===== src/rtl/pipe_ctrl_pkg.sv =====
// Shared pipeline-control types and defaults.
// Used by the pipe_ctrl FSM, its hazard unit and its interface.
package pipe_ctrl_pkg;

    localparam int REG_W           = 5;
    localparam int WAIT_W          = 8;
    localparam int STALL_CNT_W     = 16;
    localparam int MEM_TIMEOUT_DEF = 64;

    typedef enum logic {
        RUN      = 1'b0,
        MEM_WAIT = 1'b1
    } state_t;

endpackage


===== src/rtl/pipe_ctrl_if.sv =====
// Pipeline-side bundle of hazard inputs and stall/flush/memory outputs.
// The master drives hazard inputs; the slave is the controller.
interface pipe_ctrl_if;
    import pipe_ctrl_pkg::*;

    logic                   isLd_EX;
    logic [REG_W-1:0]       rd_EX;
    logic [REG_W-1:0]       rs1_OF;
    logic [REG_W-1:0]       rs2_OF;
    logic                   useRs1_OF;
    logic                   useRs2_OF;
    logic                   isBranchTaken_EX;
    logic                   memAccess_DM;
    logic                   dmem_ready;

    logic                   dmem_req;
    logic                   stall_PC;
    logic                   stall_IFOF;
    logic                   stall_OFEX;
    logic                   stall_EXDM;
    logic                   stall_DMWB;
    logic                   flush_IFOF;
    logic                   flush_OFEX;
    logic                   err_timeout;
    logic [STALL_CNT_W-1:0] stall_cycles;

    modport master (
        output isLd_EX, rd_EX, rs1_OF, rs2_OF,
        output useRs1_OF, useRs2_OF,
        output isBranchTaken_EX, memAccess_DM, dmem_ready,
        input  dmem_req, stall_PC, stall_IFOF, stall_OFEX,
        input  stall_EXDM, stall_DMWB, flush_IFOF, flush_OFEX,
        input  err_timeout, stall_cycles
    );

    modport slave (
        input  isLd_EX, rd_EX, rs1_OF, rs2_OF,
        input  useRs1_OF, useRs2_OF,
        input  isBranchTaken_EX, memAccess_DM, dmem_ready,
        output dmem_req, stall_PC, stall_IFOF, stall_OFEX,
        output stall_EXDM, stall_DMWB, flush_IFOF, flush_OFEX,
        output err_timeout, stall_cycles
    );

endinterface


===== src/rtl/pipe_ctrl_hazard_detect.sv =====
// Load-use comparator between the EX load and the OF sources.
// Register 0 is compared like any other register.
module pipe_ctrl_hazard_detect
    import pipe_ctrl_pkg::*;
(
    input  logic             i_is_ld,
    input  logic [REG_W-1:0] i_rd,
    input  logic [REG_W-1:0] i_rs1,
    input  logic [REG_W-1:0] i_rs2,
    input  logic             i_use_rs1,
    input  logic             i_use_rs2,
    output logic             o_load_use
);

    logic w_hit1;
    logic w_hit2;

    assign w_hit1     = i_use_rs1 & (i_rs1 == i_rd);
    assign w_hit2     = i_use_rs2 & (i_rs2 == i_rd);
    assign o_load_use = i_is_ld & (w_hit1 | w_hit2);

endmodule


===== src/rtl/pipe_ctrl.sv =====
// Pipeline stall/flush controller with a data-memory wait FSM.
// Priority: memory stall, then branch flush, then load-use bubble.
module pipe_ctrl
    import pipe_ctrl_pkg::*;
#(
    parameter int MEM_TIMEOUT = MEM_TIMEOUT_DEF
) (
    input  logic        clk,
    input  logic        rst,
    pipe_ctrl_if.slave  bus
);

    localparam logic [WAIT_W-1:0] TO = WAIT_W'(MEM_TIMEOUT);

    state_t                 r_state;
    state_t                 w_next;
    logic [WAIT_W-1:0]      r_wait_cnt;
    logic [WAIT_W-1:0]      w_cnt_nxt;
    logic                   r_err;
    logic [STALL_CNT_W-1:0] r_stall_cnt;

    logic w_load_use;
    logic w_mem_stall;
    logic w_req;
    logic w_err_set;
    logic w_br_flush;
    logic w_lu_stall;
    logic w_any_stall;

    pipe_ctrl_hazard_detect u_hazard (
        .i_is_ld    (bus.isLd_EX),
        .i_rd       (bus.rd_EX),
        .i_rs1      (bus.rs1_OF),
        .i_rs2      (bus.rs2_OF),
        .i_use_rs1  (bus.useRs1_OF),
        .i_use_rs2  (bus.useRs2_OF),
        .o_load_use (w_load_use)
    );

    always_comb begin
        w_next      = r_state;
        w_cnt_nxt   = r_wait_cnt;
        w_mem_stall = 1'b0;
        w_req       = 1'b0;
        w_err_set   = 1'b0;
        unique case (r_state)
            RUN: begin
                w_req = bus.memAccess_DM;
                if (bus.memAccess_DM && !bus.dmem_ready) begin
                    w_mem_stall = 1'b1;
                    w_next      = MEM_WAIT;
                    w_cnt_nxt   = WAIT_W'(1);
                end
            end
            MEM_WAIT: begin
                w_req = 1'b1;
                if (bus.dmem_ready) begin
                    w_next    = RUN;
                    w_cnt_nxt = '0;
                end else if (r_wait_cnt >= TO) begin
                    // Forced release: let the pipe move on, flag the error
                    w_err_set = 1'b1;
                    w_next    = RUN;
                    w_cnt_nxt = '0;
                end else begin
                    w_mem_stall = 1'b1;
                    w_cnt_nxt   = r_wait_cnt + WAIT_W'(1);
                end
            end
        endcase
    end

    assign w_br_flush  = !w_mem_stall & bus.isBranchTaken_EX;
    assign w_lu_stall  = !w_mem_stall & !bus.isBranchTaken_EX & w_load_use;
    assign w_any_stall = w_mem_stall | w_lu_stall;

    assign bus.dmem_req   = !rst & w_req;
    assign bus.stall_PC   = !rst & w_any_stall;
    assign bus.stall_IFOF = !rst & w_any_stall;
    assign bus.stall_OFEX = !rst & w_mem_stall;
    assign bus.stall_EXDM = !rst & w_mem_stall;
    assign bus.stall_DMWB = !rst & w_mem_stall;
    assign bus.flush_IFOF = !rst & w_br_flush;
    assign bus.flush_OFEX = !rst & (w_br_flush | w_lu_stall);

    assign bus.err_timeout  = r_err;
    assign bus.stall_cycles = r_stall_cnt;

    always_ff @(posedge clk) begin
        if (rst) begin
            r_state     <= RUN;
            r_wait_cnt  <= '0;
            r_err       <= 1'b0;
            r_stall_cnt <= '0;
        end else begin
            r_state    <= w_next;
            r_wait_cnt <= w_cnt_nxt;
            r_err      <= r_err | w_err_set;
            if (w_any_stall && (r_stall_cnt != '1))
                r_stall_cnt <= r_stall_cnt + STALL_CNT_W'(1);
        end
    end

endmodule

===== src/flat_wrapper.sv =====
// flat-port wrapper written by rule: the top's interface ports become plain ports
module pipe_ctrl_flat import pipe_ctrl_pkg::*;
#(
    parameter int MEM_TIMEOUT = MEM_TIMEOUT_DEF
)
  (clk, rst, bus_isLd_EX, bus_rd_EX, bus_rs1_OF, bus_rs2_OF, bus_useRs1_OF, bus_useRs2_OF, bus_isBranchTaken_EX, bus_memAccess_DM, bus_dmem_ready, bus_dmem_req, bus_stall_PC, bus_stall_IFOF, bus_stall_OFEX, bus_stall_EXDM, bus_stall_DMWB, bus_flush_IFOF, bus_flush_OFEX, bus_err_timeout, bus_stall_cycles);
  pipe_ctrl_if bus_i ();
  input  logic clk;
  input  logic rst;
  input wire logic [$bits(bus_i.isLd_EX)-1:0] bus_isLd_EX;
  input wire logic [$bits(bus_i.rd_EX)-1:0] bus_rd_EX;
  input wire logic [$bits(bus_i.rs1_OF)-1:0] bus_rs1_OF;
  input wire logic [$bits(bus_i.rs2_OF)-1:0] bus_rs2_OF;
  input wire logic [$bits(bus_i.useRs1_OF)-1:0] bus_useRs1_OF;
  input wire logic [$bits(bus_i.useRs2_OF)-1:0] bus_useRs2_OF;
  input wire logic [$bits(bus_i.isBranchTaken_EX)-1:0] bus_isBranchTaken_EX;
  input wire logic [$bits(bus_i.memAccess_DM)-1:0] bus_memAccess_DM;
  input wire logic [$bits(bus_i.dmem_ready)-1:0] bus_dmem_ready;
  output wire logic [$bits(bus_i.dmem_req)-1:0] bus_dmem_req;
  output wire logic [$bits(bus_i.stall_PC)-1:0] bus_stall_PC;
  output wire logic [$bits(bus_i.stall_IFOF)-1:0] bus_stall_IFOF;
  output wire logic [$bits(bus_i.stall_OFEX)-1:0] bus_stall_OFEX;
  output wire logic [$bits(bus_i.stall_EXDM)-1:0] bus_stall_EXDM;
  output wire logic [$bits(bus_i.stall_DMWB)-1:0] bus_stall_DMWB;
  output wire logic [$bits(bus_i.flush_IFOF)-1:0] bus_flush_IFOF;
  output wire logic [$bits(bus_i.flush_OFEX)-1:0] bus_flush_OFEX;
  output wire logic [$bits(bus_i.err_timeout)-1:0] bus_err_timeout;
  output wire logic [$bits(bus_i.stall_cycles)-1:0] bus_stall_cycles;
  assign bus_i.isLd_EX = bus_isLd_EX;
  assign bus_i.rd_EX = bus_rd_EX;
  assign bus_i.rs1_OF = bus_rs1_OF;
  assign bus_i.rs2_OF = bus_rs2_OF;
  assign bus_i.useRs1_OF = bus_useRs1_OF;
  assign bus_i.useRs2_OF = bus_useRs2_OF;
  assign bus_i.isBranchTaken_EX = bus_isBranchTaken_EX;
  assign bus_i.memAccess_DM = bus_memAccess_DM;
  assign bus_i.dmem_ready = bus_dmem_ready;
  assign bus_dmem_req = bus_i.dmem_req;
  assign bus_stall_PC = bus_i.stall_PC;
  assign bus_stall_IFOF = bus_i.stall_IFOF;
  assign bus_stall_OFEX = bus_i.stall_OFEX;
  assign bus_stall_EXDM = bus_i.stall_EXDM;
  assign bus_stall_DMWB = bus_i.stall_DMWB;
  assign bus_flush_IFOF = bus_i.flush_IFOF;
  assign bus_flush_OFEX = bus_i.flush_OFEX;
  assign bus_err_timeout = bus_i.err_timeout;
  assign bus_stall_cycles = bus_i.stall_cycles;
  pipe_ctrl #(.MEM_TIMEOUT(MEM_TIMEOUT)) u_core (.clk(clk), .rst(rst), .bus(bus_i));
endmodule

===== config.mk =====
export PLATFORM = ihp-sg13g2
export DESIGN_NAME = pipe_ctrl_flat
export DESIGN_NICKNAME = d
export VERILOG_FILES = /design/src/rtl/pipe_ctrl_pkg.sv /design/src/rtl/pipe_ctrl_if.sv /design/src/rtl/pipe_ctrl_hazard_detect.sv /design/src/rtl/pipe_ctrl.sv /design/src/flat_wrapper.sv
export SDC_FILE = /design/constraint.sdc
export NUM_CORES = 1
export LEC_CHECK = 0
export ABC_AREA = 1
export BUFFER_PORTS_ARGS = -buffer_cell sg13g2_buf_1
export CELL_PAD_IN_SITES_DETAIL_PLACEMENT = 1
export CELL_PAD_IN_SITES_GLOBAL_PLACEMENT = 2
export CORE_AREA = 24 24 122 125
export CTS_BUF_LIST = sg13g2_buf_16
export DETAILED_ROUTE_END_ITERATION = 6
export DIE_AREA = 0 0 146 149
export GPL_ROUTABILITY_DRIVEN = 0
export GPL_TIMING_DRIVEN = 0
export PLACE_DENSITY = 0.8
export SYNTH_ARGS = -nofsm -noshare
export SYNTH_HDL_FRONTEND = slang
export SYNTH_HIERARCHICAL = 1
export SYNTH_SLANG_ARGS = --single-unit

===== constraint.sdc =====
create_clock -name clk -period 1.9 [get_ports clk]
set_input_delay 0.095 -clock clk [delete_from_list [all_inputs] [get_ports clk]]
set_output_delay 0.095 -clock clk [all_outputs]
set_load 0.01 [all_outputs]

==> impl_results.html, run 1 <==
<table>
<tr><th>Metric</th><th>Value</th></tr>
<tr><th colspan="2">Worst setup path</th></tr>
<tr><td>Critical Path RT</td><td>1910 ps</td></tr>
<tr><td>CP Max Fanout</td><td>3</td></tr>
<tr><td>Kind of end point of the critical path</td><td>flip-flop</td></tr>
<tr><td>Data arrival time of the critical path</td><td>1690 ps</td></tr>
<tr><td>Reg-to-reg slack, setup</td><td>220 ps</td></tr>
<tr><td>Crit path launch type</td><td>flip-flop</td></tr>
<tr><td>CP Class</td><td>flip-flop to flip-flop</td></tr>
<tr><th colspan="2">CTS</th></tr>
<tr><td>Post-CTS Hold Fix Bufs</td><td>0</td></tr>
<tr><td>Max Root-Sink Buffers</td><td>2</td></tr>
<tr><td>Root buffer cell</td><td>buf_16</td></tr>
<tr><td>Clock-pin slew of the registers on the worst-case setup and hold paths</td><td>20 ps</td></tr>
<tr><td>Number of buffers added by the clock tree synthesis step</td><td>5</td></tr>
<tr><td>CTS tree</td><td>built</td></tr>
<tr><td>Clock Latency Late Sink</td><td>140 ps</td></tr>
<tr><td>Number of levels in the clock H-tree</td><td>2</td></tr>
<tr><td>Clock Sinks</td><td>25</td></tr>
<tr><th colspan="2">STA</th></tr>
<tr><td>Total Neg Setup Slack</td><td>0 ps</td></tr>
<tr><td>Relative max-transition margin</td><td>88.66%</td></tr>
<tr><td>Total count of hold-check failures in the final report</td><td>0</td></tr>
<tr><td>RSZ-0062 raised after global routing</td><td>no</td></tr>
<tr><td>Setup Viol. Count Final</td><td>0</td></tr>
<tr><td>Final period util</td><td>88.67%</td></tr>
<tr><td>Worst-margin pin slew</td><td>284.5 ps</td></tr>
<tr><td>Max-slew violation count</td><td>0</td></tr>
<tr><td>Fin worst setup slack</td><td>215.3 ps</td></tr>
<tr><td>Max Freq</td><td>593.6 MHz</td></tr>
<tr><td>Max-fanout violation count</td><td>0</td></tr>
<tr><td>Layout Skew</td><td>1.470 ps</td></tr>
<tr><td>Min Tclk post-route</td><td>1685 ps</td></tr>
<tr><th colspan="2">Floorplanning</th></tr>
<tr><td>Die Width</td><td>146 microns</td></tr>
<tr><td>Starting Density</td><td>30.83%</td></tr>
<tr><td>Floorplan die height</td><td>149 microns</td></tr>
<tr><td>Taps Inserted</td><td>0</td></tr>
<tr><td>Core region area</td><td>0.009624 sq mm</td></tr>
<tr><td>I/O Pins</td><td>48</td></tr>
<tr><td>Standard-cell rows</td><td>26</td></tr>
<tr><td>Full die area</td><td>0.02175 sq mm</td></tr>
<tr><th colspan="2">Global route</th></tr>
<tr><td>Via count of the first global-routing pass</td><td>1711</td></tr>
<tr><td>Maximum number of pins on one net before global-route repair</td><td>9</td></tr>
<tr><td>Global-route wire length before repair</td><td>10620 microns</td></tr>
<tr><td>Overall Global Routing Usage</td><td>4.308%</td></tr>
<tr><td>GRT overflow</td><td>0</td></tr>
<tr><td>Antenna violations before repair</td><td>0</td></tr>
<tr><th colspan="2">Synth</th></tr>
<tr><td>Synth unique cells</td><td>25</td></tr>
<tr><td>Post-synthesis instance total</td><td>221</td></tr>
<tr><td>Top flip-flop cell by instance count after synthesis</td><td>dfrbpq_1</td></tr>
<tr><td>Proportion of synthesized chip area in sequential cells</td><td>41.28%</td></tr>
<tr><td>Synthesized area divided by synthesized cell count</td><td>13.42 sq um</td></tr>
<tr><td>Cell area after technology mapping</td><td>0.002967 sq mm</td></tr>
<tr><td>Number of storage elements in the synthesis netlist</td><td>25</td></tr>
<tr><td>Yosys synthesis warning count</td><td>5</td></tr>
<tr><th colspan="2">Layout</th></tr>
<tr><td>Final Instance Area</td><td>0.003934 sq mm</td></tr>
<tr><td>Area growth from synthesis to final layout</td><td>32.60%</td></tr>
<tr><td>Count of non-filler cells in the finished layout</td><td>324</td></tr>
<tr><td>Sequential Area</td><td>0.001228 sq mm</td></tr>
<tr><td>Area of the multi-input gates</td><td>0.001455 sq mm</td></tr>
<tr><td>Fraction of final layout cells sized beyond drive strength 1</td><td>12.96%</td></tr>
<tr><td>Antenna Diode Count</td><td>0</td></tr>
<tr><td>Fill cell total of the finished layout</td><td>734</td></tr>
<tr><td>Net count reported at finish</td><td>346</td></tr>
<tr><th colspan="2">Route</th></tr>
<tr><td>Vias after detailed routing</td><td>1532</td></tr>
<tr><td>Remaining design rule violation count</td><td>0</td></tr>
<tr><td>Drt pass-1 iters</td><td>4</td></tr>
<tr><td>Metal4 WL</td><td>0 microns</td></tr>
<tr><td>Detailed-routing wirelength on Metal2</td><td>3493 microns</td></tr>
<tr><td>Routed length on Metal3</td><td>3089 microns</td></tr>
<tr><td>Total length of routed wires</td><td>6583 microns</td></tr>
<tr><td>Detailed router's first-iteration violation count</td><td>37</td></tr>
<tr><td>Per-cell via count in the routed design</td><td>4.728</td></tr>
<tr><td>Routed wirelength normalized by instance count</td><td>20.32 microns</td></tr>
<tr><td>Routed Antenna Nets</td><td>0</td></tr>
<tr><th colspan="2">Placed design</th></tr>
<tr><td>Placed Instance Area</td><td>0.003525 sq mm</td></tr>
<tr><td>Cell Count Post-Placement</td><td>298</td></tr>
<tr><td>HPWL Detailed</td><td>5363 microns</td></tr>
<tr><td>Minimum setup slack after placement</td><td>-309.9 ps</td></tr>
<tr><td>IO buf count</td><td>47</td></tr>
<tr><th colspan="2">Power</th></tr>
<tr><td>Leakage dissipation</td><td>0.3414 uW</td></tr>
<tr><td>Power density normalized to cell area</td><td>371.4 mW/mm^2</td></tr>
<tr><td>VDD IR-drop max</td><td>1692 uV</td></tr>
<tr><th colspan="2">Min path</th></tr>
<tr><td>Hold/Removal Path Class</td><td>input pin to flip-flop</td></tr>
<tr><th colspan="2">Run</th></tr>
<tr><td>Count of max-cap constraint violations</td><td>0</td></tr>
<tr><th colspan="2">Run status</th></tr>
<tr><td>Run status</td><td>finished, final reports clean</td></tr>
</table>
[layout make-up]
| type | count | area share (%) |
|---|---|---|
| multi-input cells | 154 | 36.99 |
| clock inverters | 3 | 0.4151 |
| flip-flops and latches | 25 | 31.23 |
| repair buffers | 71 | 13.56 |
| inverters | 32 | 5.166 |
| tie cells | 25 | 4.613 |
| clock buffers | 5 | 5.766 |
| plain buffers | 9 | 2.260 |
[where the power goes]
group / internal, uW / switching [uW]
clock: 388 / 163
combinational: 60.3 / 91.1
sequential: 743 / 15.1
total: 1190 / 269
[registers in the layout, summed over array words and instances (netlist names)]
name	flops
u_core/r_state	1
u_core/bus.err_timeout	1
u_core/r_wait_cnt	7
u_core/bus.stall_cycles	16
[worst max-delay path: stages, from the launching register on]
cell      delay (ps)
dfrbpq_1         200
inv_2             60
nor3_2           110
nand4_1          120
buf_2            120
nor3_2            90
nand4_1          130
buf_1            100
buf_1             60
buf_1             60
buf_1             60
buf_1             60
buf_1             90
nor2_2            60
xnor2_1           90
nand3_1           90
a21oi_1           70
[cell usage in the layout, fill, tap and decap left out, types with 10 or more instances in the layout]
cell / netlist / routed
xnor2_1: 11 / 11
nor2_2: 9 / 10
tiehi: 1 / 25
nor2_1: 26 / 25
a21oi_1: 18 / 18
nand3_1: 20 / 20
nand2_1: 33 / 33
inv_1: 25 / 27
buf_1: 7 / 74
dfrbpq_1: 25 / 23
[layer usage]
layer   part of all wire, %  up-vias  track usage, %
Metal5                    0        -               0
Metal4                    0        0               0
Metal3                   47        0           7.221
Metal2                   53      634           10.40
Metal1                    -      898               -
[kinds of logic after synthesis]
family	synth area share [%]
flip-flops	41.28
other	0.2446
buffers and inverters	9.786
XOR/XNOR	7.829
AND/OR/NAND/NOR	33.15
AO/OA/AOI/OAI	7.706
[what timing repair did]
item	CTS	global route
gates resized for setup	3	7
setup buffers	10	8
pin swaps	5	8
setup endpoints to repair	15	14
[cell usage after synthesis, types with 2 or more instances]
library cell / n / share of area, %
nor2_2: 9 / 3.3
a21oi_1: 18 / 5.5
a221oi_1: 2 / 0.98
nor3_1: 7 / 2.1
inv_1: 25 / 4.6
nand2_1: 33 / 8.1
nand2b_1: 5 / 1.5
dfrbpq_1: 25 / 41
inv_2: 5 / 1.2
xor2_1: 5 / 2.4
nor2_1: 26 / 6.4
xnor2_1: 11 / 5.4
nand3_1: 20 / 6.1
buf_1: 7 / 1.7
nand4_1: 2 / 0.73
o21ai_1: 4 / 1.2
nor3_2: 3 / 1.7
nand2_2: 7 / 2.6
[through the flow]
| stage | hold WS (ps) | total power, uW | util [%] |
|---|---|---|---|
| after floorplan | 237.5 | 855.9 | - |
| after global placement | 279.9 | 907.4 | 36.18 |
| after detailed placement | 285.8 | 913.9 | 36.63 |
| after CTS | 193.3 | 1476 | 40.05 |
| after global routing | 216.3 | 1526 | 40.87 |
| final | 200.1 | 1461 | 40.87 |
[worst paths after layout]
path,startpoint,end,cells after the start
hold reg to reg,u_core/bus.err_timeout$_SDFF_PP0_,u_core/bus.err_timeout$_SDFF_PP0_,2
setup reg to reg,u_core/bus.stall_cycles[2]$_SDFFE_PP0P_,u_core/bus.stall_cycles[13]$_SDFFE_PP0P_,16
setup / recovery,u_core/bus.stall_cycles[2]$_SDFFE_PP0P_,u_core/bus.stall_cycles[13]$_SDFFE_PP0P_,16
hold / removal,rst,u_core/r_wait_cnt[5]$_SDFFE_PP0P_,3
Note: power is estimated with default switching activity, not from simulation.
==> run 2, diff against run 1 <==
--- a/config.mk
+++ b/config.mk
@@ -7,12 +7,10 @@
 export LEC_CHECK = 0
 export ABC_AREA = 1
 export BUFFER_PORTS_ARGS = -buffer_cell sg13g2_buf_1
-export CELL_PAD_IN_SITES_DETAIL_PLACEMENT = 1
-export CELL_PAD_IN_SITES_GLOBAL_PLACEMENT = 2
-export CORE_AREA = 24 24 122 125
+export CORE_AREA = 24 24 100 103
 export CTS_BUF_LIST = sg13g2_buf_16
 export DETAILED_ROUTE_END_ITERATION = 6
-export DIE_AREA = 0 0 146 149
+export DIE_AREA = 0 0 124 127
 export GPL_ROUTABILITY_DRIVEN = 0
 export GPL_TIMING_DRIVEN = 0
 export PLACE_DENSITY = 0.8
==> impl_results.html, run 2 (synthesis results as in run 1) <==
<table>
<tr><th>Metric</th><th>Value</th></tr>
<tr><th colspan="2">Worst setup path</th></tr>
<tr><td>CP Max Fanout</td><td>8</td></tr>
<tr><td>Crit Reg-Reg Endpoint</td><td>u_core/bus.stall_cycles[4]$_SDFFE_PP0P_</td></tr>
<tr><td>Startpoint of the worst-slack reg-to-reg timing path</td><td>u_core/bus.stall_cycles[0]$_SDFFE_PP0P_</td></tr>
<tr><td>Crit path launch type</td><td>flip-flop</td></tr>
<tr><td>Cell count of the worst reg-to-reg path</td><td>15</td></tr>
<tr><td>Cells along the critical path</td><td>nand2_2 -&gt; nor3_2 -&gt; nand4_1 -&gt; buf_1 -&gt; nor3_2 -&gt; nand4_1 -&gt; buf_2 -&gt; nor3_2 -&gt; nand3_1 -&gt; buf_4 -&gt; buf_8 -&gt; buf_2 -&gt; nand3_1 -&gt; nand2_1 -&gt; nor2_1</td></tr>
<tr><td>Kind of end point of the critical path</td><td>flip-flop</td></tr>
<tr><td>Data arrival time of the critical path</td><td>1820 ps</td></tr>
<tr><td>Reg-to-reg slack, setup</td><td>90 ps</td></tr>
<tr><td>Stages on the worst setup path</td><td>15</td></tr>
<tr><td>CP startpoint</td><td>u_core/bus.stall_cycles[0]$_SDFFE_PP0P_</td></tr>
<tr><td>CP Class</td><td>flip-flop to flip-flop</td></tr>
<tr><td>Cell type of the slowest stage on the worst timing path</td><td>dfrbpq_2</td></tr>
<tr><td>Largest delay share family, worst path</td><td>simple AND/OR/NAND/NOR gates</td></tr>
<tr><td>Critical Path Max Stage Delay</td><td>190 ps</td></tr>
<tr><td>Critical path's most frequent cell</td><td>nor3_2</td></tr>
<tr><td>Worst path bufs/invs</td><td>5</td></tr>
<tr><td>Setup crit end</td><td>u_core/bus.stall_cycles[4]$_SDFFE_PP0P_</td></tr>
<tr><td>Critical Path RT</td><td>1910 ps</td></tr>
<tr><th colspan="2">STA</th></tr>
<tr><td>Setup Viol. Count Final</td><td>0</td></tr>
<tr><td>Fin worst setup slack</td><td>88.76 ps</td></tr>
<tr><td>RSZ-0062 raised after global routing</td><td>yes</td></tr>
<tr><td>Layout Skew</td><td>1.240 ps</td></tr>
<tr><td>Min Tclk post-route</td><td>1811 ps</td></tr>
<tr><td>Total count of hold-check failures in the final report</td><td>0</td></tr>
<tr><td>Worst-margin pin slew</td><td>255.1 ps</td></tr>
<tr><td>Max-fanout violation count</td><td>0</td></tr>
<tr><td>Total Neg Setup Slack</td><td>0 ps</td></tr>
<tr><td>Final period util</td><td>95.33%</td></tr>
<tr><td>Max-slew violation count</td><td>0</td></tr>
<tr><td>Max Freq</td><td>552.1 MHz</td></tr>
<tr><td>Relative max-transition margin</td><td>89.82%</td></tr>
<tr><th colspan="2">Run</th></tr>
<tr><td>Count of max-cap constraint violations</td><td>0</td></tr>
<tr><th colspan="2">CTS</th></tr>
<tr><td>Number of buffers added by the clock tree synthesis step</td><td>5</td></tr>
<tr><td>Max Root-Sink Buffers</td><td>2</td></tr>
<tr><td>Clock Latency Late Sink</td><td>140 ps</td></tr>
<tr><td>CTS tree</td><td>built</td></tr>
<tr><td>Clock-pin slew of the registers on the worst-case setup and hold paths</td><td>20 ps</td></tr>
<tr><td>Clock Sinks</td><td>25</td></tr>
<tr><td>Post-CTS Hold Fix Bufs</td><td>0</td></tr>
<tr><td>Number of levels in the clock H-tree</td><td>2</td></tr>
<tr><td>Root buffer cell</td><td>buf_16</td></tr>
<tr><th colspan="2">Layout</th></tr>
<tr><td>Final Instance Area</td><td>0.004001 sq mm</td></tr>
<tr><td>Antenna Diode Count</td><td>0</td></tr>
<tr><td>Area growth from synthesis to final layout</td><td>34.86%</td></tr>
<tr><td>Count of non-filler cells in the finished layout</td><td>332</td></tr>
<tr><td>Flip-flop count of the largest register after layout</td><td>16</td></tr>
<tr><td>Fraction of final layout cells sized beyond drive strength 1</td><td>12.95%</td></tr>
<tr><td>Most frequent standard cell in the layout excluding fill and tap cells</td><td>buf_1</td></tr>
<tr><td>Most used cells in the layout excluding fill and tap cells</td><td>81 x buf_1, 33 x nand2_1, 27 x inv_1, 26 x nor2_1, 25 x tiehi</td></tr>
<tr><td>Layout Utilization</td><td>69.78%</td></tr>
<tr><td>Net count reported at finish</td><td>354</td></tr>
<tr><th colspan="2">Power</th></tr>
<tr><td>Clock power frac</td><td>37.5%</td></tr>
<tr><td>Fraction of power spent switching nets</td><td>18.75%</td></tr>
<tr><td>VDD IR-drop max</td><td>2103 uV</td></tr>
<tr><td>Internal portion of total power</td><td>1196 uW</td></tr>
<tr><td>Power density normalized to cell area</td><td>367.8 mW/mm^2</td></tr>
<tr><td>Combinational share of power</td><td>10.9%</td></tr>
<tr><td>Leakage dissipation</td><td>0.1326 uW</td></tr>
<tr><td>Sequential Power Share</td><td>51.5%</td></tr>
<tr><td>Switching power</td><td>275.8 uW</td></tr>
<tr><th colspan="2">Placed design</th></tr>
<tr><td>Placed Instance Area</td><td>0.003525 sq mm</td></tr>
<tr><td>Cell Count Post-Placement</td><td>298</td></tr>
<tr><td>IO buf count</td><td>47</td></tr>
<tr><td>HPWL Detailed</td><td>4703 microns</td></tr>
<tr><td>Minimum setup slack after placement</td><td>-228.1 ps</td></tr>
<tr><th colspan="2">Route</th></tr>
<tr><td>Remaining design rule violation count</td><td>0</td></tr>
<tr><td>Detailed router's first-iteration violation count</td><td>86</td></tr>
<tr><td>Drt pass-1 iters</td><td>4</td></tr>
<tr><td>Vias after detailed routing</td><td>1704</td></tr>
<tr><td>Total length of routed wires</td><td>6486 microns</td></tr>
<tr><td>Per-cell via count in the routed design</td><td>5.133</td></tr>
<tr><td>Routed Antenna Nets</td><td>0</td></tr>
<tr><td>Routed wirelength normalized by instance count</td><td>19.54 microns</td></tr>
<tr><th colspan="2">Floorplanning</th></tr>
<tr><td>Floorplan die height</td><td>127 microns</td></tr>
<tr><td>Full die area</td><td>0.01575 sq mm</td></tr>
<tr><td>Core region area</td><td>0.005734 sq mm</td></tr>
<tr><td>Starting Density</td><td>51.74%</td></tr>
<tr><td>Standard-cell rows</td><td>20</td></tr>
<tr><td>I/O Pins</td><td>48</td></tr>
<tr><td>Die Width</td><td>124 microns</td></tr>
<tr><td>Taps Inserted</td><td>0</td></tr>
<tr><th colspan="2">Global route</th></tr>
<tr><td>Via count of the first global-routing pass</td><td>1696</td></tr>
<tr><td>Global-route wire length before repair</td><td>10120 microns</td></tr>
<tr><td>GRT overflow</td><td>0</td></tr>
<tr><td>Antenna violations before repair</td><td>0</td></tr>
<tr><td>Maximum number of pins on one net before global-route repair</td><td>9</td></tr>
<tr><td>Overall Global Routing Usage</td><td>5.753%</td></tr>
<tr><th colspan="2">Min path</th></tr>
<tr><td>Source of the worst hold timing path</td><td>rst</td></tr>
<tr><td>Hold/Removal Path Class</td><td>input pin to flip-flop</td></tr>
<tr><th colspan="2">Run status</th></tr>
<tr><td>Run status</td><td>finished, final reports clean</td></tr>
</table>
[run 2: metal layers]
| layer | vias up | wire [microns] | GRT usage (%) |
|---|---|---|---|
| Metal1 | 911 | - | - |
| Metal2 | 741 | 3346 | 14.68 |
| Metal3 | 52 | 2874 | 8.882 |
| Metal4 | 0 | 265 | 0.2402 |
| Metal5 | - | 0 | 0 |
[run 2: stage by stage]
stage | hold slack (ps) | power (uW)
global route | 222.3 | 1522
global placement | 279.0 | 901.3
CTS | 183.5 | 1463
floorplan | 237.5 | 855.9
finish | 193.5 | 1472
detailed placement | 283.7 | 910.1
[run 2: power by group through the flow]
stage	sequential (uW)	clock, uW	combinational (uW)
floorplan	764	0	92.2
global placement	762	0	139
detailed placement	762	0	148
CTS	757	557	150
global route	760	579	182
finish	758	552	161
[run 2: what timing repair did]
action,in CTS,in global routing
setup endpoints to repair,14,14
pin swaps,4,5
setup buffers,16,12
resized for setup,1,10
hold endpoints to repair,0,0
[run 2: layout make-up]
cell class	instances	area, sq um
plain buffers	9	88.91
clock buffers	5	226.8
clock inverters	3	16.33
fillers	272	1733
inverters	32	203.2
multi-input cells	154	1452
flip-flops and latches	25	1230
tie cells	25	181.4
repair buffers	79	602.4
[run 2: worst min-delay path by stage]
| stage | endpoint | slack [ps] | cells after the start |
|---|---|---|---|
| after floorplan | u_core/bus.err_timeout$_SDFF_PP0_ | 240 | 3 |
| after global placement | u_core/r_wait_cnt[3]$_SDFFE_PP0P_ | 280 | 2 |
| after detailed placement | u_core/r_wait_cnt[1]$_SDFFE_PP0P_ | 280 | 2 |
| after CTS | u_core/bus.err_timeout$_SDFF_PP0_ | 180 | 4 |
| after global routing | u_core/r_wait_cnt[5]$_SDFFE_PP0P_ | 220 | 3 |
| final | u_core/r_wait_cnt[5]$_SDFFE_PP0P_ | 190 | 3 |
[run 2: worst min-delay path, cell delays in order]
cell    delay (ps)
buf_1           60
buf_1           90
nor3_1          50
==> run 3, diff against run 2 <==
--- a/config.mk
+++ b/config.mk
@@ -7,13 +7,14 @@
 export LEC_CHECK = 0
 export ABC_AREA = 1
 export BUFFER_PORTS_ARGS = -buffer_cell sg13g2_buf_1
-export CORE_AREA = 24 24 100 103
+export CORE_AREA = 24 24 99 102
 export CTS_BUF_LIST = sg13g2_buf_16
 export DETAILED_ROUTE_END_ITERATION = 6
-export DIE_AREA = 0 0 124 127
+export DIE_AREA = 0 0 123 126
 export GPL_ROUTABILITY_DRIVEN = 0
 export GPL_TIMING_DRIVEN = 0
-export PLACE_DENSITY = 0.8
+export PLACE_DENSITY = 0.82
+export SLEW_MARGIN = 20
 export SYNTH_ARGS = -nofsm -noshare
 export SYNTH_HDL_FRONTEND = slang
 export SYNTH_HIERARCHICAL = 1
==> constraint.sdc (replaced) <==
create_clock -name clk -period 2.1 [get_ports clk]
set_input_delay 0.105 -clock clk [delete_from_list [all_inputs] [get_ports clk]]
set_output_delay 0.105 -clock clk [all_outputs]
set_load 0.01 [all_outputs]
==> impl_results.html, run 3 (synthesis results as in run 1) <==
<table>
<tr><th>Metric</th><th>Value</th></tr>
<tr><th colspan="2">Global route</th></tr>
<tr><td>Antenna violations before repair</td><td>0</td></tr>
<tr><td>Global-route wire length before repair</td><td>9532 microns</td></tr>
<tr><td>Maximum number of pins on one net before global-route repair</td><td>9</td></tr>
<tr><td>Via count of the first global-routing pass</td><td>1628</td></tr>
<tr><td>GRT overflow</td><td>0</td></tr>
<tr><td>Overall Global Routing Usage</td><td>5.415%</td></tr>
<tr><th colspan="2">Worst setup path</th></tr>
<tr><td>CP startpoint</td><td>u_core/bus.stall_cycles[1]$_SDFFE_PP0P_</td></tr>
<tr><td>Critical Path RT</td><td>2120 ps</td></tr>
<tr><td>Cell type of the slowest stage on the worst timing path</td><td>dfrbpq_1</td></tr>
<tr><td>Critical Path Max Stage Delay</td><td>220 ps</td></tr>
<tr><td>Setup crit end</td><td>u_core/bus.stall_cycles[1]$_SDFFE_PP0P_</td></tr>
<tr><td>Data arrival time of the critical path</td><td>1940 ps</td></tr>
<tr><td>Crit Reg-Reg Endpoint</td><td>u_core/bus.stall_cycles[1]$_SDFFE_PP0P_</td></tr>
<tr><td>Kind of end point of the critical path</td><td>flip-flop</td></tr>
<tr><td>Reg-to-reg slack, setup</td><td>170 ps</td></tr>
<tr><td>Critical path's most frequent cell</td><td>nor3_2</td></tr>
<tr><td>CP Max Fanout</td><td>8</td></tr>
<tr><td>Cells along the critical path</td><td>nand2_2 -&gt; nor3_2 -&gt; nand4_1 -&gt; nor3_2 -&gt; nand4_1 -&gt; buf_2 -&gt; nor3_2 -&gt; nand3_1 -&gt; buf_4 -&gt; nand2_2 -&gt; inv_8 -&gt; buf_2 -&gt; nor2_2 -&gt; nor2_1</td></tr>
<tr><td>CP Class</td><td>flip-flop to flip-flop</td></tr>
<tr><td>Crit path launch type</td><td>flip-flop</td></tr>
<tr><td>Startpoint of the worst-slack reg-to-reg timing path</td><td>u_core/bus.stall_cycles[1]$_SDFFE_PP0P_</td></tr>
<tr><td>Cell count of the worst reg-to-reg path</td><td>14</td></tr>
<tr><th colspan="2">Floorplanning</th></tr>
<tr><td>Die Width</td><td>123 microns</td></tr>
<tr><td>Floorplan die height</td><td>126 microns</td></tr>
<tr><td>Taps Inserted</td><td>0</td></tr>
<tr><td>I/O Pins</td><td>48</td></tr>
<tr><td>Starting Density</td><td>55.16%</td></tr>
<tr><td>Core region area</td><td>0.005378 sq mm</td></tr>
<tr><td>Standard-cell rows</td><td>19</td></tr>
<tr><td>Full die area</td><td>0.01550 sq mm</td></tr>
<tr><th colspan="2">Power</th></tr>
<tr><td>Sequential Power Share</td><td>52.1%</td></tr>
<tr><td>Clock power frac</td><td>37.7%</td></tr>
<tr><td>Total power of the final layout</td><td>1315 uW</td></tr>
<tr><td>VDD IR-drop max</td><td>2883 uV</td></tr>
<tr><td>Power density normalized to cell area</td><td>345.9 mW/mm^2</td></tr>
<tr><td>Internal portion of total power</td><td>1075 uW</td></tr>
<tr><td>Combinational share of power</td><td>10.2%</td></tr>
<tr><td>Leakage dissipation</td><td>0.1195 uW</td></tr>
<tr><td>Switching power</td><td>240.1 uW</td></tr>
<tr><td>Fraction of power spent switching nets</td><td>18.26%</td></tr>
<tr><th colspan="2">Placed design</th></tr>
<tr><td>HPWL Detailed</td><td>4663 microns</td></tr>
<tr><td>Placed Instance Area</td><td>0.003525 sq mm</td></tr>
<tr><td>IO buf count</td><td>47</td></tr>
<tr><th colspan="2">CTS</th></tr>
<tr><td>Post-CTS Hold Fix Bufs</td><td>0</td></tr>
<tr><td>Number of buffers added by the clock tree synthesis step</td><td>5</td></tr>
<tr><td>Number of levels in the clock H-tree</td><td>2</td></tr>
<tr><td>Clock Latency Late Sink</td><td>130 ps</td></tr>
<tr><td>CTS tree</td><td>built</td></tr>
<tr><td>Clock Sinks</td><td>25</td></tr>
<tr><td>Max Root-Sink Buffers</td><td>2</td></tr>
<tr><td>Clock-pin slew of the registers on the worst-case setup and hold paths</td><td>20 ps</td></tr>
<tr><td>Root buffer cell</td><td>buf_16</td></tr>
<tr><th colspan="2">Route</th></tr>
<tr><td>Routed Antenna Nets</td><td>0</td></tr>
<tr><td>Vias after detailed routing</td><td>1577</td></tr>
<tr><td>Detailed-routing wirelength on Metal2</td><td>2958 microns</td></tr>
<tr><td>Remaining design rule violation count</td><td>0</td></tr>
<tr><td>Total length of routed wires</td><td>5837 microns</td></tr>
<tr><td>Routed length on Metal3</td><td>2730 microns</td></tr>
<tr><td>Drt pass-1 iters</td><td>4</td></tr>
<tr><td>Routed wirelength normalized by instance count</td><td>18.83 microns</td></tr>
<tr><td>Detailed router's first-iteration violation count</td><td>105</td></tr>
<tr><td>Metal4 WL</td><td>146 microns</td></tr>
<tr><td>Per-cell via count in the routed design</td><td>5.087</td></tr>
<tr><th colspan="2">STA</th></tr>
<tr><td>Total count of hold-check failures in the final report</td><td>0</td></tr>
<tr><td>Final period util</td><td>91.69%</td></tr>
<tr><td>Layout Skew</td><td>0.5028 ps</td></tr>
<tr><td>RSZ-0062 raised after global routing</td><td>no</td></tr>
<tr><td>Min Tclk post-route</td><td>1926 ps</td></tr>
<tr><td>Worst-margin pin slew</td><td>466.7 ps</td></tr>
<tr><td>Relative max-transition margin</td><td>81.39%</td></tr>
<tr><td>Max-slew violation count</td><td>0</td></tr>
<tr><td>Max-fanout violation count</td><td>0</td></tr>
<tr><td>Setup Viol. Count Final</td><td>0</td></tr>
<tr><td>Max Freq</td><td>519.3 MHz</td></tr>
<tr><th colspan="2">Run</th></tr>
<tr><td>Count of max-cap constraint violations</td><td>0</td></tr>
<tr><th colspan="2">Layout</th></tr>
<tr><td>Final Instance Area</td><td>0.003801 sq mm</td></tr>
<tr><td>Area growth from synthesis to final layout</td><td>28.13%</td></tr>
<tr><td>Fraction of final layout cells sized beyond drive strength 1</td><td>11.29%</td></tr>
<tr><td>Fill cell total of the finished layout</td><td>262</td></tr>
<tr><td>Flip-flop count of the largest register after layout</td><td>16</td></tr>
<tr><td>Most used cells in the layout excluding fill and tap cells</td><td>62 x buf_1, 33 x nand2_1, 28 x inv_1, 26 x nor2_1</td></tr>
<tr><td>Layout Utilization</td><td>70.68%</td></tr>
<tr><td>Most frequent standard cell in the layout excluding fill and tap cells</td><td>buf_1</td></tr>
<tr><td>Net count reported at finish</td><td>332</td></tr>
<tr><td>Antenna Diode Count</td><td>0</td></tr>
<tr><th colspan="2">Min path</th></tr>
<tr><td>Hold/Removal Path Class</td><td>input pin to flip-flop</td></tr>
<tr><th colspan="2">Run status</th></tr>
<tr><td>Run status</td><td>finished, final reports clean</td></tr>
</table>
run 3: layout make-up:
cell class                      instances  area (sq um)  area share [%]
Timing Repair Buffer                   57         417.3           10.98
Buffer                                  9         88.91           2.339
Sequential cell                        25          1225           32.22
Clock inverter                          3         16.33          0.4296
Multi-Input combinational cell        154          1444           38.00
Inverter                               32         201.4           5.298
Tie cell                               25         181.4           4.773
Clock buffer                            5         226.8           5.967
run 3: per-layer routing:
metal	GRT usage [%]	vias to the layer above	share of wire (%)
Metal5	0	-	0.034
Metal2	13.15	671	51
Metal3	9.017	35	47
Metal1	-	869	-
Metal4	0	2	2.5
run 3: worst max-delay path, delay by kind of cell, from the launching register on:
family	cells	cell delay (ps)
and+or+nand+nor	10	1190
buffers and inverters	4	410
DFF	1	220
run 3: worst min path at each step:
stage	to	startpoint	slack, ps	cells after the start
floorplan	u_core/bus.err_timeout$_SDFF_PP0_	bus_dmem_ready	250	3
global placement	u_core/r_wait_cnt[3]$_SDFFE_PP0P_	u_core/r_wait_cnt[3]$_SDFFE_PP0P_	280	2
detailed placement	u_core/r_wait_cnt[4]$_SDFFE_PP0P_	u_core/r_wait_cnt[4]$_SDFFE_PP0P_	290	2
CTS	u_core/bus.err_timeout$_SDFF_PP0_	bus_dmem_ready	190	4
global route	u_core/r_wait_cnt[5]$_SDFFE_PP0P_	rst	230	3
finish	u_core/bus.err_timeout$_SDFF_PP0_	bus_dmem_ready	210	4
run 3: metrics by stage:
stage,hold WS [ps],TNS (ps),setup WS [ps],instances
after CTS,194.4,0,28.40,307
after global placement,280.4,0,262.3,292
after global routing,226.1,0,28.67,310
final,210.3,0,174.5,310
after floorplan,247.5,0,428.7,245
after detailed placement,285.3,-3.532,-3.532,298
run 3: repair_timing:
| action | 4_1_cts | 5_1_grt |
|---|---|---|
| setup endpoints to repair | 3 | 13 |
| pin swaps | 2 | 2 |
| gates resized for setup | 0 | 1 |
| gates cloned | 0 | 0 |
| setup buffers | 1 | 3 |
run 3: power by group through the flow:
stage | sequential (uW) | combinational [uW] | clock, uW
floorplan | 691 | 83.4 | 0
global placement | 689 | 126 | 0
detailed placement | 689 | 133 | 0
CTS | 685 | 135 | 503
global route | 687 | 152 | 518
finish | 685 | 134 | 496
